**config.mk**
```make
export PLATFORM = ihp-sg13g2
export DESIGN_NAME = pc_gen_unit_flat
export DESIGN_NICKNAME = d
export VERILOG_FILES = /design/src/rtl/pc_gen_unit_pkg.sv /design/src/rtl/pc_gen_unit_if.sv /design/src/rtl/pc_gen_unit_target_calc.sv /design/src/rtl/pc_gen_unit.sv /design/src/flat_wrapper.sv
export SDC_FILE = /design/constraint.sdc
export NUM_CORES = 1
export LEC_CHECK = 0
export BUFFER_PORTS_ARGS = -buffer_cell sg13g2_buf_2
export CAP_MARGIN = 0
export CORE_MARGIN = 24
export CORE_UTILIZATION = 60
export CTS_BUF_LIST = sg13g2_buf_8
export DETAILED_ROUTE_END_ITERATION = 16
export GPL_ROUTABILITY_DRIVEN = 0
export PLACE_DENSITY_LB_ADDON = 0.25
export SLEW_MARGIN = 20
export SYNTH_ARGS = -nofsm -noshare
export SYNTH_HDL_FRONTEND = slang
export SYNTH_HIERARCHICAL = 1
export SYNTH_SLANG_ARGS = --single-unit
```
**constraint.sdc**
```tcl
create_clock -name clk -period 3 [get_ports clk]
set_input_delay 0.3 -clock clk [delete_from_list [all_inputs] [get_ports clk]]
set_output_delay 0.3 -clock clk [all_outputs]
set_load 0.05 [all_outputs]
```
**src/rtl/pc_gen_unit_pkg.sv**
```systemverilog
// Shared constants and types for the fetch-PC generator: default vectors,
// cause codes and the RUN/HANDLER state encoding.
package pc_pkg;

    localparam logic [31:0] RESET_VEC_DFLT = 32'h0000_0000;
    localparam logic [31:0] EXC_VEC_DFLT   = 32'h0000_4180;

    localparam logic [4:0] CAUSE_NONE = 5'd0;
    localparam logic [4:0] CAUSE_ADEL = 5'd4;

    typedef enum logic {
        ST_RUN     = 1'b0,
        ST_HANDLER = 1'b1
    } pc_state_t;

endpackage

```
**src/rtl/pc_gen_unit_if.sv**
```systemverilog
// ID-redirect / exception bus between the pipeline control and the fetch-PC generator.
interface pc_gen_unit_if #(
    parameter int XLEN    = 32,
    parameter int CAUSE_W = 5
);
    logic               stall;
    logic [XLEN-1:0]    id_pc;
    logic               br_taken;
    logic [15:0]        br_imm;
    logic               jump;
    logic [25:0]        j_index;
    logic               jr;
    logic [XLEN-1:0]    jr_target;
    logic               exc_req;
    logic [XLEN-1:0]    exc_pc;
    logic [CAUSE_W-1:0] exc_code;
    logic               eret;

    logic [XLEN-1:0]    pc;
    logic               flush_if;
    logic [XLEN-1:0]    epc;
    logic [CAUSE_W-1:0] cause;
    logic               in_handler;
    logic               dbl_fault;

    modport master (
        output stall, id_pc, br_taken, br_imm, jump, j_index, jr, jr_target,
               exc_req, exc_pc, exc_code, eret,
        input  pc, flush_if, epc, cause, in_handler, dbl_fault
    );

    modport slave (
        input  stall, id_pc, br_taken, br_imm, jump, j_index, jr, jr_target,
               exc_req, exc_pc, exc_code, eret,
        output pc, flush_if, epc, cause, in_handler, dbl_fault
    );
endinterface

```
**src/rtl/pc_gen_unit_target_calc.sv**
```systemverilog
// Combinational branch and jump target computation for the instruction in ID.
module pc_target_calc
    import pc_pkg::*;
#(
    parameter int XLEN = 32
) (
    input  logic [XLEN-1:0] id_pc,
    input  logic [15:0]     br_imm,
    input  logic [25:0]     j_index,
    output logic [XLEN-1:0] br_tgt,
    output logic [XLEN-1:0] j_tgt
);

    // Word offset sign-extended and scaled to bytes; the add wraps mod 2^XLEN.
    logic signed [XLEN-1:0] br_off;

    assign br_off = {{(XLEN-18){br_imm[15]}}, br_imm, 2'b00};
    assign br_tgt = id_pc + XLEN'(4) + $unsigned(br_off);
    assign j_tgt  = {id_pc[XLEN-1:28], j_index, 2'b00};

endmodule

```
**src/rtl/pc_gen_unit.sv**
```systemverilog
// Registered fetch-PC generator with ID redirects, precise exception entry,
// EPC/CAUSE capture and a RUN/HANDLER state machine for ERET.
module pc_gen_unit
    import pc_pkg::*;
#(
    parameter int              XLEN      = 32,
    parameter logic [XLEN-1:0] RESET_VEC = XLEN'(RESET_VEC_DFLT),
    parameter logic [XLEN-1:0] EXC_VEC   = XLEN'(EXC_VEC_DFLT),
    parameter int              CAUSE_W   = 5
) (
    input logic          clk,
    input logic          rst,
    pc_gen_unit_if.slave bus
);

    pc_state_t          state_q, state_nxt;
    logic [XLEN-1:0]    pc_q, pc_nxt;
    logic [XLEN-1:0]    epc_q, epc_nxt;
    logic [CAUSE_W-1:0] cause_q, cause_nxt;
    logic               flush_q, flush_nxt;
    logic               dbl_q, dbl_nxt;
    logic [XLEN-1:0]    br_tgt, j_tgt;
    logic               jr_adel, take_exc;

    pc_target_calc #(.XLEN(XLEN)) u_target (
        .id_pc   (bus.id_pc),
        .br_imm  (bus.br_imm),
        .j_index (bus.j_index),
        .br_tgt  (br_tgt),
        .j_tgt   (j_tgt)
    );

    // A misaligned JR is only an error if it would actually redirect.
    assign jr_adel  = bus.jr && !bus.stall && (bus.jr_target[1:0] != 2'b00);
    assign take_exc = bus.exc_req || jr_adel;

    always_comb begin
        pc_nxt    = pc_q + XLEN'(4);
        epc_nxt   = epc_q;
        cause_nxt = cause_q;
        state_nxt = state_q;
        flush_nxt = 1'b0;
        dbl_nxt   = dbl_q;
        if (take_exc) begin
            pc_nxt    = EXC_VEC;
            flush_nxt = 1'b1;
            if (state_q == ST_RUN) begin
                epc_nxt   = bus.exc_req ? bus.exc_pc   : bus.id_pc;
                cause_nxt = bus.exc_req ? bus.exc_code : CAUSE_W'(CAUSE_ADEL);
                state_nxt = ST_HANDLER;
            end else begin
                dbl_nxt = 1'b1;
            end
        end else if (bus.stall) begin
            pc_nxt = pc_q;
        end else if (bus.eret) begin
            // ERET outside a handler falls through to sequential fetch.
            if (state_q == ST_HANDLER) begin
                pc_nxt    = epc_q;
                state_nxt = ST_RUN;
                flush_nxt = 1'b1;
            end
        end else if (bus.jr) begin
            pc_nxt    = bus.jr_target;
            flush_nxt = 1'b1;
        end else if (bus.jump) begin
            pc_nxt    = j_tgt;
            flush_nxt = 1'b1;
        end else if (bus.br_taken) begin
            pc_nxt    = br_tgt;
            flush_nxt = 1'b1;
        end
    end

    always_ff @(posedge clk) begin
        if (rst) begin
            state_q <= ST_RUN;
            pc_q    <= RESET_VEC;
            epc_q   <= '0;
            cause_q <= CAUSE_W'(CAUSE_NONE);
            flush_q <= 1'b0;
            dbl_q   <= 1'b0;
        end else begin
            state_q <= state_nxt;
            pc_q    <= pc_nxt;
            epc_q   <= epc_nxt;
            cause_q <= cause_nxt;
            flush_q <= flush_nxt;
            dbl_q   <= dbl_nxt;
        end
    end

    assign bus.pc         = pc_q;
    assign bus.flush_if   = flush_q;
    assign bus.epc        = epc_q;
    assign bus.cause      = cause_q;
    assign bus.in_handler = (state_q == ST_HANDLER);
    assign bus.dbl_fault  = dbl_q;

endmodule
```
**src/flat_wrapper.sv**
```systemverilog
// flat-port wrapper written by rule: the top's interface ports become plain ports
module pc_gen_unit_flat import pc_pkg::*;
#(
    parameter int              XLEN      = 32,
    parameter logic [XLEN-1:0] RESET_VEC = XLEN'(RESET_VEC_DFLT),
    parameter logic [XLEN-1:0] EXC_VEC   = XLEN'(EXC_VEC_DFLT),
    parameter int              CAUSE_W   = 5
)
  (clk, rst, bus_stall, bus_id_pc, bus_br_taken, bus_br_imm, bus_jump, bus_j_index, bus_jr, bus_jr_target, bus_exc_req, bus_exc_pc, bus_exc_code, bus_eret, bus_pc, bus_flush_if, bus_epc, bus_cause, bus_in_handler, bus_dbl_fault);
  pc_gen_unit_if #(.XLEN(XLEN), .CAUSE_W(CAUSE_W)) bus_i ();
  input logic clk;
  input logic rst;
  input wire logic [$bits(bus_i.stall)-1:0] bus_stall;
  input wire logic [$bits(bus_i.id_pc)-1:0] bus_id_pc;
  input wire logic [$bits(bus_i.br_taken)-1:0] bus_br_taken;
  input wire logic [$bits(bus_i.br_imm)-1:0] bus_br_imm;
  input wire logic [$bits(bus_i.jump)-1:0] bus_jump;
  input wire logic [$bits(bus_i.j_index)-1:0] bus_j_index;
  input wire logic [$bits(bus_i.jr)-1:0] bus_jr;
  input wire logic [$bits(bus_i.jr_target)-1:0] bus_jr_target;
  input wire logic [$bits(bus_i.exc_req)-1:0] bus_exc_req;
  input wire logic [$bits(bus_i.exc_pc)-1:0] bus_exc_pc;
  input wire logic [$bits(bus_i.exc_code)-1:0] bus_exc_code;
  input wire logic [$bits(bus_i.eret)-1:0] bus_eret;
  output wire logic [$bits(bus_i.pc)-1:0] bus_pc;
  output wire logic [$bits(bus_i.flush_if)-1:0] bus_flush_if;
  output wire logic [$bits(bus_i.epc)-1:0] bus_epc;
  output wire logic [$bits(bus_i.cause)-1:0] bus_cause;
  output wire logic [$bits(bus_i.in_handler)-1:0] bus_in_handler;
  output wire logic [$bits(bus_i.dbl_fault)-1:0] bus_dbl_fault;
  assign bus_i.stall = bus_stall;
  assign bus_i.id_pc = bus_id_pc;
  assign bus_i.br_taken = bus_br_taken;
  assign bus_i.br_imm = bus_br_imm;
  assign bus_i.jump = bus_jump;
  assign bus_i.j_index = bus_j_index;
  assign bus_i.jr = bus_jr;
  assign bus_i.jr_target = bus_jr_target;
  assign bus_i.exc_req = bus_exc_req;
  assign bus_i.exc_pc = bus_exc_pc;
  assign bus_i.exc_code = bus_exc_code;
  assign bus_i.eret = bus_eret;
  assign bus_pc = bus_i.pc;
  assign bus_flush_if = bus_i.flush_if;
  assign bus_epc = bus_i.epc;
  assign bus_cause = bus_i.cause;
  assign bus_in_handler = bus_i.in_handler;
  assign bus_dbl_fault = bus_i.dbl_fault;
  pc_gen_unit #(.XLEN(XLEN), .RESET_VEC(RESET_VEC), .EXC_VEC(EXC_VEC), .CAUSE_W(CAUSE_W)) u_core (.clk(clk), .rst(rst), .bus(bus_i));
endmodule
```
==> flow_summary.yaml, run 1 <==
outcome:
  status: "finished, violations left"
  failing_checks: "fanout limit"
sta:
  max_clock_freq_mhz: 424
  max_slew_violations: 0
  rsz0062_at_grt: "false"
  final.period_utilization_pct: 78.6
  final.min_clock_period_ns: 2.36
  worst_slew_pin_slew_ns: 0.520
  final-setup-viol-count: 0
  worst_slew_margin_rel_pct: 79.2
  totalNegativeSetupSlack_ns: 0
  clock-skew-final_ns: 0.0111
  hold_violations: 0
  post-route-worst-setup-slack_ns: 0.641
  fanout_violations: 1
routing:
  wirelength_mm: 39.5
  routedLengthmetal2_mm: 18.6
  drt-wirelength-per-cell_um: 28.9
  detail_route.vias_per_cell: 6.48
  detailedRoute.firstPassIterationCount: 4
  metal4_wirelength_mm: 3.17
  routed-via-count: 8839
  drt_drc_violations_left: 0
  detailroute.wirelength.metal3_mm: 17.5
  dr.first_iter.drc_count: 725
  ant_nets: 0
die:
  die_area_um2: 38700
  ioPinCount: 223
  die_w_um: 197
  nWellTaps: 0
  rows: 38
  placeableCoreArea_um2: 21400
  start_util_pct: 62.2
  die_boundary_height_um: 197
clock_network:
  cts-buffers-inserted: 17
  ctsResizeCount: 0
  clk_pin_slew_worst_paths_ns: 0.03
  cts_tree: "done"
  cts.sinks: 72
  clk_latency_ns: 0.23
  cts-hold-fix-buffers: 0
  clockBufferDepth: 2
  post_cts.repair.setup_buffers: 0
  htree_levels: 4
  cts-root-buf: "sg13g2_buf_8"
min_path:
  worstHoldPathType: "in2reg"
critical_path:
  endpoint_kind: "register"
  worst-endpoint-required_ns: 3.11
  worstSetupPathType: "in2reg"
  setup.worst_path.start_class: "input port"
  critPathArrivalTime_ns: 2.47
  critical_path_peak_fanout: 5
finish:
  synthToLayoutAreaGrowth_pct: 20.3
  design.final.nets: 1510
  fill_cells: 1084
  post-route-util_pct: 74.8
  cell_count_final_fillers_out: 1365
  antenna_cells: 0
  post_route_cells_drive_above_1_share_pct: 18.2
synth:
  synth_warnings: 5
  synth_seq_area_share_pct: 26.5
  yosys-top-cells-count: "sg13g2_nor2_1, sg13g2_o21ai_1, sg13g2_buf_1"
  netlist_instances: 1072
  post-synth-top-area-cell: "sg13g2_dfrbpq_1"
  syn_avg_cell_area_um2: 12.4
  netlist-cell-type-count: 37
  netlist_area_um2: 13300
  post-synth-top-count-cell: "sg13g2_nor2_1"
  synthTopCellsByArea: "sg13g2_dfrbpq_1, sg13g2_o21ai_1, sg13g2_nor2_1, sg13g2_mux2_1, sg13g2_xnor2_1"
  netlist.area_leader.share_pct: 26.5
  synth-seq-cells: 72
  synth-main-ff-cell: "sg13g2_dfrbpq_1"
place:
  dp_worst_setup_slack_ns: 0.499
  dpl.hpwl_mm: 32.8
  placed_cell_count: 1340
  placement.io_buffers: 222
power_and_ir_drop:
  total_leakage_power_nw: 415
  p_per_area_nw_per_um2: 180
  ir_drop_uv: 10800
grt:
  largest_net_degree_at_the_start_of_global_routing: 17
  congestion_overflow_gr: 0
  antenna_found_initial: 0
  grt_pass1_wl_mm: 58.5
  globalRouteTotalUtil_pct: 13.2
  vias_in_the_first_global_route: 8354
run:
  drv_cap: 0
-- layer usage --
layer	global-route usage [%]	vias to the layer above	share of wire, %
Metal1	-	4277	-
Metal2	32.3	4054	47
Metal3	21.1	486	44
Metal4	0.752	22	8.0
Metal5	0	-	0.40
-- cell usage in the layout (no fill, tap or decap), drive strengths merged, types with 27 or more instances in the layout --
cell type,netlist,layout
a21oi,84,84
a221oi,37,37
and2,29,29
buf,108,321
dfrbpq,72,72
inv,59,67
mux2,50,50
nand2,66,66
nand2b,28,28
nand3,43,43
nand4,27,27
nor2,129,129
nor3,59,59
o21ai,106,106
tiehi,1,72
xnor2,55,55
-- sequential cells by signal (all words and copies together) (netlist names) --
signal / cells
u_core/bus.dbl_fault: 1
u_core/bus.flush_if: 1
u_core/bus.epc: 32
u_core/bus.pc: 32
u_core/bus.cause: 5
u_core/bus.in_handler: 1
-- final timing paths --
check                                         start                                 to  slack (ns)  cells after the start
setup / recovery                       bus_id_pc[2]     u_core/bus.pc[25]$_SDFFE_PP0N_        0.64                     15
hold / removal                      bus_exc_code[4]   u_core/bus.cause[4]$_SDFFE_PP0P_        0.26                      3
setup reg to reg      u_core/bus.pc[9]$_SDFFE_PP0N_     u_core/bus.pc[30]$_SDFFE_PP0N_        1.09                      6
hold reg to reg   u_core/bus.dbl_fault$_SDFFE_PP0P_  u_core/bus.dbl_fault$_SDFFE_PP0P_        0.29                      2
-- per-stage QoR --
| stage | cell area (µm²) | power (mW) | hold slack [ns] |
|---|---|---|---|
| 2_1_floorplan | 13800 | 1.91 | 0.409 |
| 3_3_place_gp | 15500 | 2.15 | 0.273 |
| 3_5_place_dp | 15500 | 2.16 | 0.275 |
| 4_1_cts | 16000 | 2.87 | 0.246 |
| 5_1_grt | 16000 | 2.99 | 0.247 |
| 6_report | 16000 | 2.88 | 0.261 |
-- logic make-up (layout without fill, tap and decap cells) --
kind of cell	count (synthesis)	count (layout)	synth area share [%]
muxes	50	50	6.83
DFF	72	72	26.5
other	2	74	0.109
buffers and inverters	167	388	9.01
AOI/OAI and AO/OA	262	262	20.0
xor gates and xnor gates	68	68	7.43
and+or+nand+nor	451	451	30.0
-- report_power, final --
group	total, mW	internal [mW]	switching (mW)
Clock	0.707	0.420	0.287
Combinational	0.748	0.280	0.468
Sequential	1.42	1.37	0.0462
Total	2.88	2.07	0.801
-- layout make-up --
type	instances	area, µm²	share of cell area (%)
timing repair buffer	304	2610	16.3
clock inverter	8	43.5	0.272
inverter	59	321	2.01
clock buffer	17	401	2.51
multi-input combinational	831	8550	53.5
tie	74	537	3.36
sequential	72	3530	22.1
-- critical path, stage by stage --
cell             delay [ns]
sg13g2_buf_2           0.09
sg13g2_o21ai_1         0.09
sg13g2_a221oi_1        0.30
sg13g2_nand2b_1        0.14
sg13g2_a22oi_1         0.08
sg13g2_a221oi_1        0.39
sg13g2_buf_1           0.21
sg13g2_a21o_1          0.15
sg13g2_a22oi_1         0.09
sg13g2_xnor2_1         0.17
sg13g2_o21ai_1         0.09
sg13g2_o21ai_1         0.10
sg13g2_and3_1          0.14
sg13g2_o21ai_1         0.06
sg13g2_a21oi_1         0.07
No activity file was read; power rests on OpenSTA's default activity.
==> inputs of run 2 (changes only) <==
- CORE_UTILIZATION: 60 -> 57
- clock period: 3 -> 2.38 ns (I/O delays scaled with it)
==> run 2 against run 1 <==
The flow still finishes with violations (fanout limit). Via count down 2.0%. Final cell count is the same. Non-clock buffer count is the same. Power is 26% higher. Critical path depth did not move. Worst hold slack lost 0.063 ns. Sequential cell count is the same. Critical path type unchanged. Largest cell class unchanged. Largest power group unchanged. Highest routed layer unchanged.
==> flow_summary.yaml, run 2 (synthesis results as in run 1) <==
outcome:
  status: "finished, violations left"
  failing_checks: "fanout limit"
routing:
  wirelength_mm: 39.6
  detailedRoute.firstPassIterationCount: 5
  detail_route.vias_per_cell: 6.34
  dr.first_iter.drc_count: 687
  drt_drc_violations_left: 0
  ant_nets: 0
  routed-via-count: 8658
  drt-wirelength-per-cell_um: 29.0
sta:
  worst_slew_pin_slew_ns: 0.559
  final.min_clock_period_ns: 2.19
  max_slew_violations: 0
  final.period_utilization_pct: 92.2
  totalNegativeSetupSlack_ns: 0
  max_clock_freq_mhz: 456
  clock-skew-final_ns: 0.00904
  final-setup-viol-count: 0
  rsz0062_at_grt: "false"
  fanout_violations: 1
  hold_violations: 0
  worst_slew_margin_rel_pct: 77.7
clock_network:
  cts-root-buf: "sg13g2_buf_8"
  cts-hold-fix-buffers: 0
  clockBufferDepth: 2
  cts_tree: "done"
  clk_latency_ns: 0.24
  clk_pin_slew_worst_paths_ns: 0.03
  post_cts.repair.setup_buffers: 0
  htree_levels: 4
  ctsResizeCount: 0
  cts.sinks: 72
  cts-buffers-inserted: 17
finish:
  synthToLayoutAreaGrowth_pct: 20.3
  antenna_cells: 0
  post_route_cells_drive_above_1_share_pct: 18.3
  design.final.nets: 1510
  most-common-layout-cells: "sg13g2_buf_2, sg13g2_nor2_1, sg13g2_o21ai_1"
  mostFrequentLayoutCell: "sg13g2_buf_2"
die:
  die_boundary_height_um: 201
  nWellTaps: 0
  die_area_um2: 40300
  die_w_um: 201
  ioPinCount: 223
  rows: 39
  placeableCoreArea_um2: 22500
  start_util_pct: 59.0
critical_path:
  endpoint_kind: "register"
  worstSetupPathType: "in2reg"
  critPathArrivalTime_ns: 2.30
  reg2reg_from: "u_core/bus.pc[9]$_SDFFE_PP0N_"
  worst-endpoint-required_ns: 2.49
  critical_path_peak_fanout: 8
  worst_r2r_path_depth: 5
  worst_setup_path_startpoint: "bus_id_pc[2]"
  setup.worst_path.start_class: "input port"
grt:
  vias_in_the_first_global_route: 8490
  congestion_overflow_gr: 0
  grt_pass1_wl_mm: 58.5
  largest_net_degree_at_the_start_of_global_routing: 17
  globalRouteTotalUtil_pct: 12.9
  antenna_found_initial: 0
run:
  drv_cap: 0
min_path:
  hold_crit_depth: 2
  hold_start: "rst"
  worstHoldPathType: "in2reg"
place:
  dpl.hpwl_mm: 33.3
  placement.io_buffers: 222
power_and_ir_drop:
  fin_total_pwr_mw: 3.62
  p_per_area_nw_per_um2: 226
  total_leakage_power_nw: 474
  ir_drop_uv: 10300
-- run 2: area by class of cell --
class / count / area (µm²)
clock buffers: 17 / 401
clock inverters: 8 / 43.5
fillers: 1222 / 6510
inverters: 59 / 321
multi-input cells: 831 / 8550
flip-flops and latches: 72 / 3530
tie cells: 74 / 537
repair buffers: 304 / 2610
-- run 2: report_power, final --
group	switching, mW	internal (mW)
logic	0.592	0.353
registers	0.0569	1.73
clock network	0.357	0.529
total	1.01	2.61
-- run 2: worst paths after layout --
kind,to,slack [ns]
setup reg to reg,u_core/bus.pc[26]$_SDFFE_PP0N_,0.51
hold / removal,u_core/bus.flush_if$_SDFF_PP0_,0.20
hold reg to reg,u_core/bus.cause[0]$_SDFFE_PP0P_,0.30
setup / recovery,u_core/bus.pc[25]$_SDFFE_PP0N_,0.19
-- run 2: worst max-delay path, cell delays in order --
cell and delay [ns]:
sg13g2_buf_2 0.08, sg13g2_o21ai_1 0.10, sg13g2_a221oi_1 0.31, sg13g2_nand2b_1 0.15, sg13g2_a22oi_1 0.08, sg13g2_a221oi_1 0.17
sg13g2_buf_1 0.21, sg13g2_a21o_1 0.18, sg13g2_a22oi_1 0.09, sg13g2_xnor2_1 0.19, sg13g2_nand4_1 0.13, sg13g2_and2_1 0.10
sg13g2_o21ai_1 0.06, sg13g2_o21ai_1 0.10, sg13g2_a21oi_1 0.09
-- run 2: per-stage QoR --
step,cell area [µm²],std cells,hold slack (ns),setup slack [ns],utilization (%)
2_1_floorplan,13800,1144,0.359,0.404,-
3_3_place_gp,15500,1340,0.275,0.114,69.1
3_5_place_dp,15500,1340,0.287,0.0193,69.1
4_1_cts,16000,1365,0.182,0.268,71.1
5_1_grt,16000,1365,0.185,0.0640,71.1
6_report,16000,1365,0.198,0.185,71.1
-- run 2: layer usage --
layer   vias up  track usage [%]  wire length, µm
Metal1     4283                -                -
Metal2     3975             30.9            18900
Metal3      383             21.2            18000
Metal4       17            0.723             2520
Metal5        -                0              104
==> inputs of run 3 (changes only) <==
- CORE_ASPECT_RATIO: not set -> 1.2
- RECOVER_POWER: not set -> 25
==> run 3 against run 2 <==
The run still ends with fanout limit unresolved. Fmax rose by 3.0%. Routed wire length is 1.3% lower. Critical path depth fell by 1. Count of clock-buffer cells in the layout stayed put. Power hardly changed.
==> flow_summary.yaml, run 3 (synthesis results as in run 1) <==
sta:
  final-setup-viol-count: 0
  fanout_violations: 1
  max_slew_violations: 0
  hold_violations: 0
  worst_slew_margin_rel_pct: 79.7
  final.min_clock_period_ns: 2.13
  worst_slew_pin_slew_ns: 0.508
  totalNegativeSetupSlack_ns: 0
  final.period_utilization_pct: 89.6
  clock-skew-final_ns: 0.00496
  rsz0062_at_grt: "false"
  max_clock_freq_mhz: 469
critical_path:
  critical_path_peak_fanout: 5
  setup.worst_path.start_class: "input port"
  worst-endpoint-required_ns: 2.48
  endpoint_kind: "register"
  critPathArrivalTime_ns: 2.23
  worstSetupPathType: "in2reg"
clock_network:
  cts_tree: "done"
  htree_levels: 4
  ctsResizeCount: 0
  post_cts.repair.setup_buffers: 0
  clk_latency_ns: 0.23
  cts-hold-fix-buffers: 0
  cts-buffers-inserted: 17
  cts.sinks: 72
  clockBufferDepth: 2
  cts-root-buf: "sg13g2_buf_8"
  clk_pin_slew_worst_paths_ns: 0.03
run:
  drv_cap: 0
routing:
  wirelength_mm: 39.1
  routed-via-count: 8711
  routed.top_layer: "Metal5"
  drt-wirelength-per-cell_um: 28.6
  ant_nets: 0
  detailedRoute.firstPassIterationCount: 5
  detail_route.vias_per_cell: 6.38
  routedLengthmetal2_mm: 18.9
  metal4_wirelength_mm: 2.81
  detailroute.wirelength.metal3_mm: 17.2
  drt_drc_violations_left: 0
  dr.first_iter.drc_count: 809
die:
  nWellTaps: 0
  die_area_um2: 40300
  die_boundary_height_um: 215
  die_w_um: 187
  rows: 43
  ioPinCount: 223
  start_util_pct: 58.7
  placeableCoreArea_um2: 22600
outcome:
  status: "finished, violations left"
  failing_checks: "fanout limit"
min_path:
  worstHoldPathType: "in2reg"
power_and_ir_drop:
  ir_drop_uv: 6320
  total_leakage_power_nw: 472
  fin_total_pwr_mw: 3.62
  p_per_area_nw_per_um2: 227
grt:
  congestion_overflow_gr: 0
  grt_pass1_wl_mm: 58.3
  vias_in_the_first_global_route: 8351
  antenna_found_initial: 0
  globalRouteTotalUtil_pct: 12.7
  largest_net_degree_at_the_start_of_global_routing: 17
finish:
  antenna_cells: 0
  synthToLayoutAreaGrowth_pct: 19.8
  most-common-layout-cells: "sg13g2_buf_2, sg13g2_nor2_1, sg13g2_buf_1"
  mostFrequentLayoutCell: "sg13g2_buf_2"
  fin_area_um2: 15900
  design.final.nets: 1510
  post_route_cells_drive_above_1_share_pct: 15.7
place:
  placed_cell_area_um2: 15500
  placement.io_buffers: 222
  dpl.hpwl_mm: 32.7
-- run 3: changes by cell type in the layout (fill, tap and decap cells not counted) --
cell	change
sg13g2_buf_1	+36
sg13g2_buf_2	-36
-- run 3: final timing paths --
check | from | endpoint | slack, ns | cells after the start
max | bus_id_pc[2] | u_core/bus.pc[28]$_SDFFE_PP0N_ | 0.25 | 14
min | bus_exc_code[0] | u_core/bus.cause[0]$_SDFFE_PP0P_ | 0.20 | 3
max reg2reg | u_core/bus.pc[9]$_SDFFE_PP0N_ | u_core/bus.pc[30]$_SDFFE_PP0N_ | 0.49 | 6
min reg2reg | u_core/bus.dbl_fault$_SDFFE_PP0P_ | u_core/bus.dbl_fault$_SDFFE_PP0P_ | 0.29 | 2
-- run 3: worst max-delay path, cell delays in order --
cell	delay, ns
sg13g2_buf_2	0.08
sg13g2_o21ai_1	0.09
sg13g2_a221oi_1	0.26
sg13g2_or2_2	0.18
sg13g2_a221oi_1	0.14
sg13g2_nand3b_1	0.23
sg13g2_a21oi_1	0.18
sg13g2_mux2_1	0.20
sg13g2_xor2_1	0.08
sg13g2_a22oi_1	0.08
sg13g2_o21ai_1	0.19
sg13g2_nand2b_1	0.12
sg13g2_a21oi_1	0.07
sg13g2_nor3_1	0.10
-- run 3: metrics by stage --
| step | setup WS, ns | hold WS (ns) | instances | util [%] |
|---|---|---|---|---|
| after floorplan | 0.404 | 0.359 | 1144 | - |
| after global placement | 0.113 | 0.274 | 1340 | 68.7 |
| after detailed placement | 0.0871 | 0.272 | 1340 | 68.7 |
| after CTS | 0.325 | 0.183 | 1365 | 70.7 |
| after global routing | 0.144 | 0.178 | 1365 | 70.4 |
| final | 0.248 | 0.197 | 1365 | 70.4 |
-- run 3: power breakdown --
group,switching [mW],internal [mW]
logic,0.586,0.344
registers,0.0563,1.73
clock network,0.374,0.530
total,1.02,2.61
-- run 3: layout make-up --
class | instances | area [µm²]
Sequential cell | 72 | 3530
Clock buffer | 17 | 401
Inverter | 59 | 321
Clock inverter | 8 | 43.5
Timing Repair Buffer | 304 | 2550
Fill cell | 1290 | 6700
Multi-Input combinational cell | 831 | 8550
Tie cell | 74 | 537
-- run 3: metal layers --
| layer | track usage [%] | vias up |
|---|---|---|
| Metal2 | 32.0 | 3968 |
| Metal1 | - | 4277 |
| Metal4 | 0.582 | 27 |
| Metal3 | 19.9 | 439 |
| Metal5 | 0 | - |
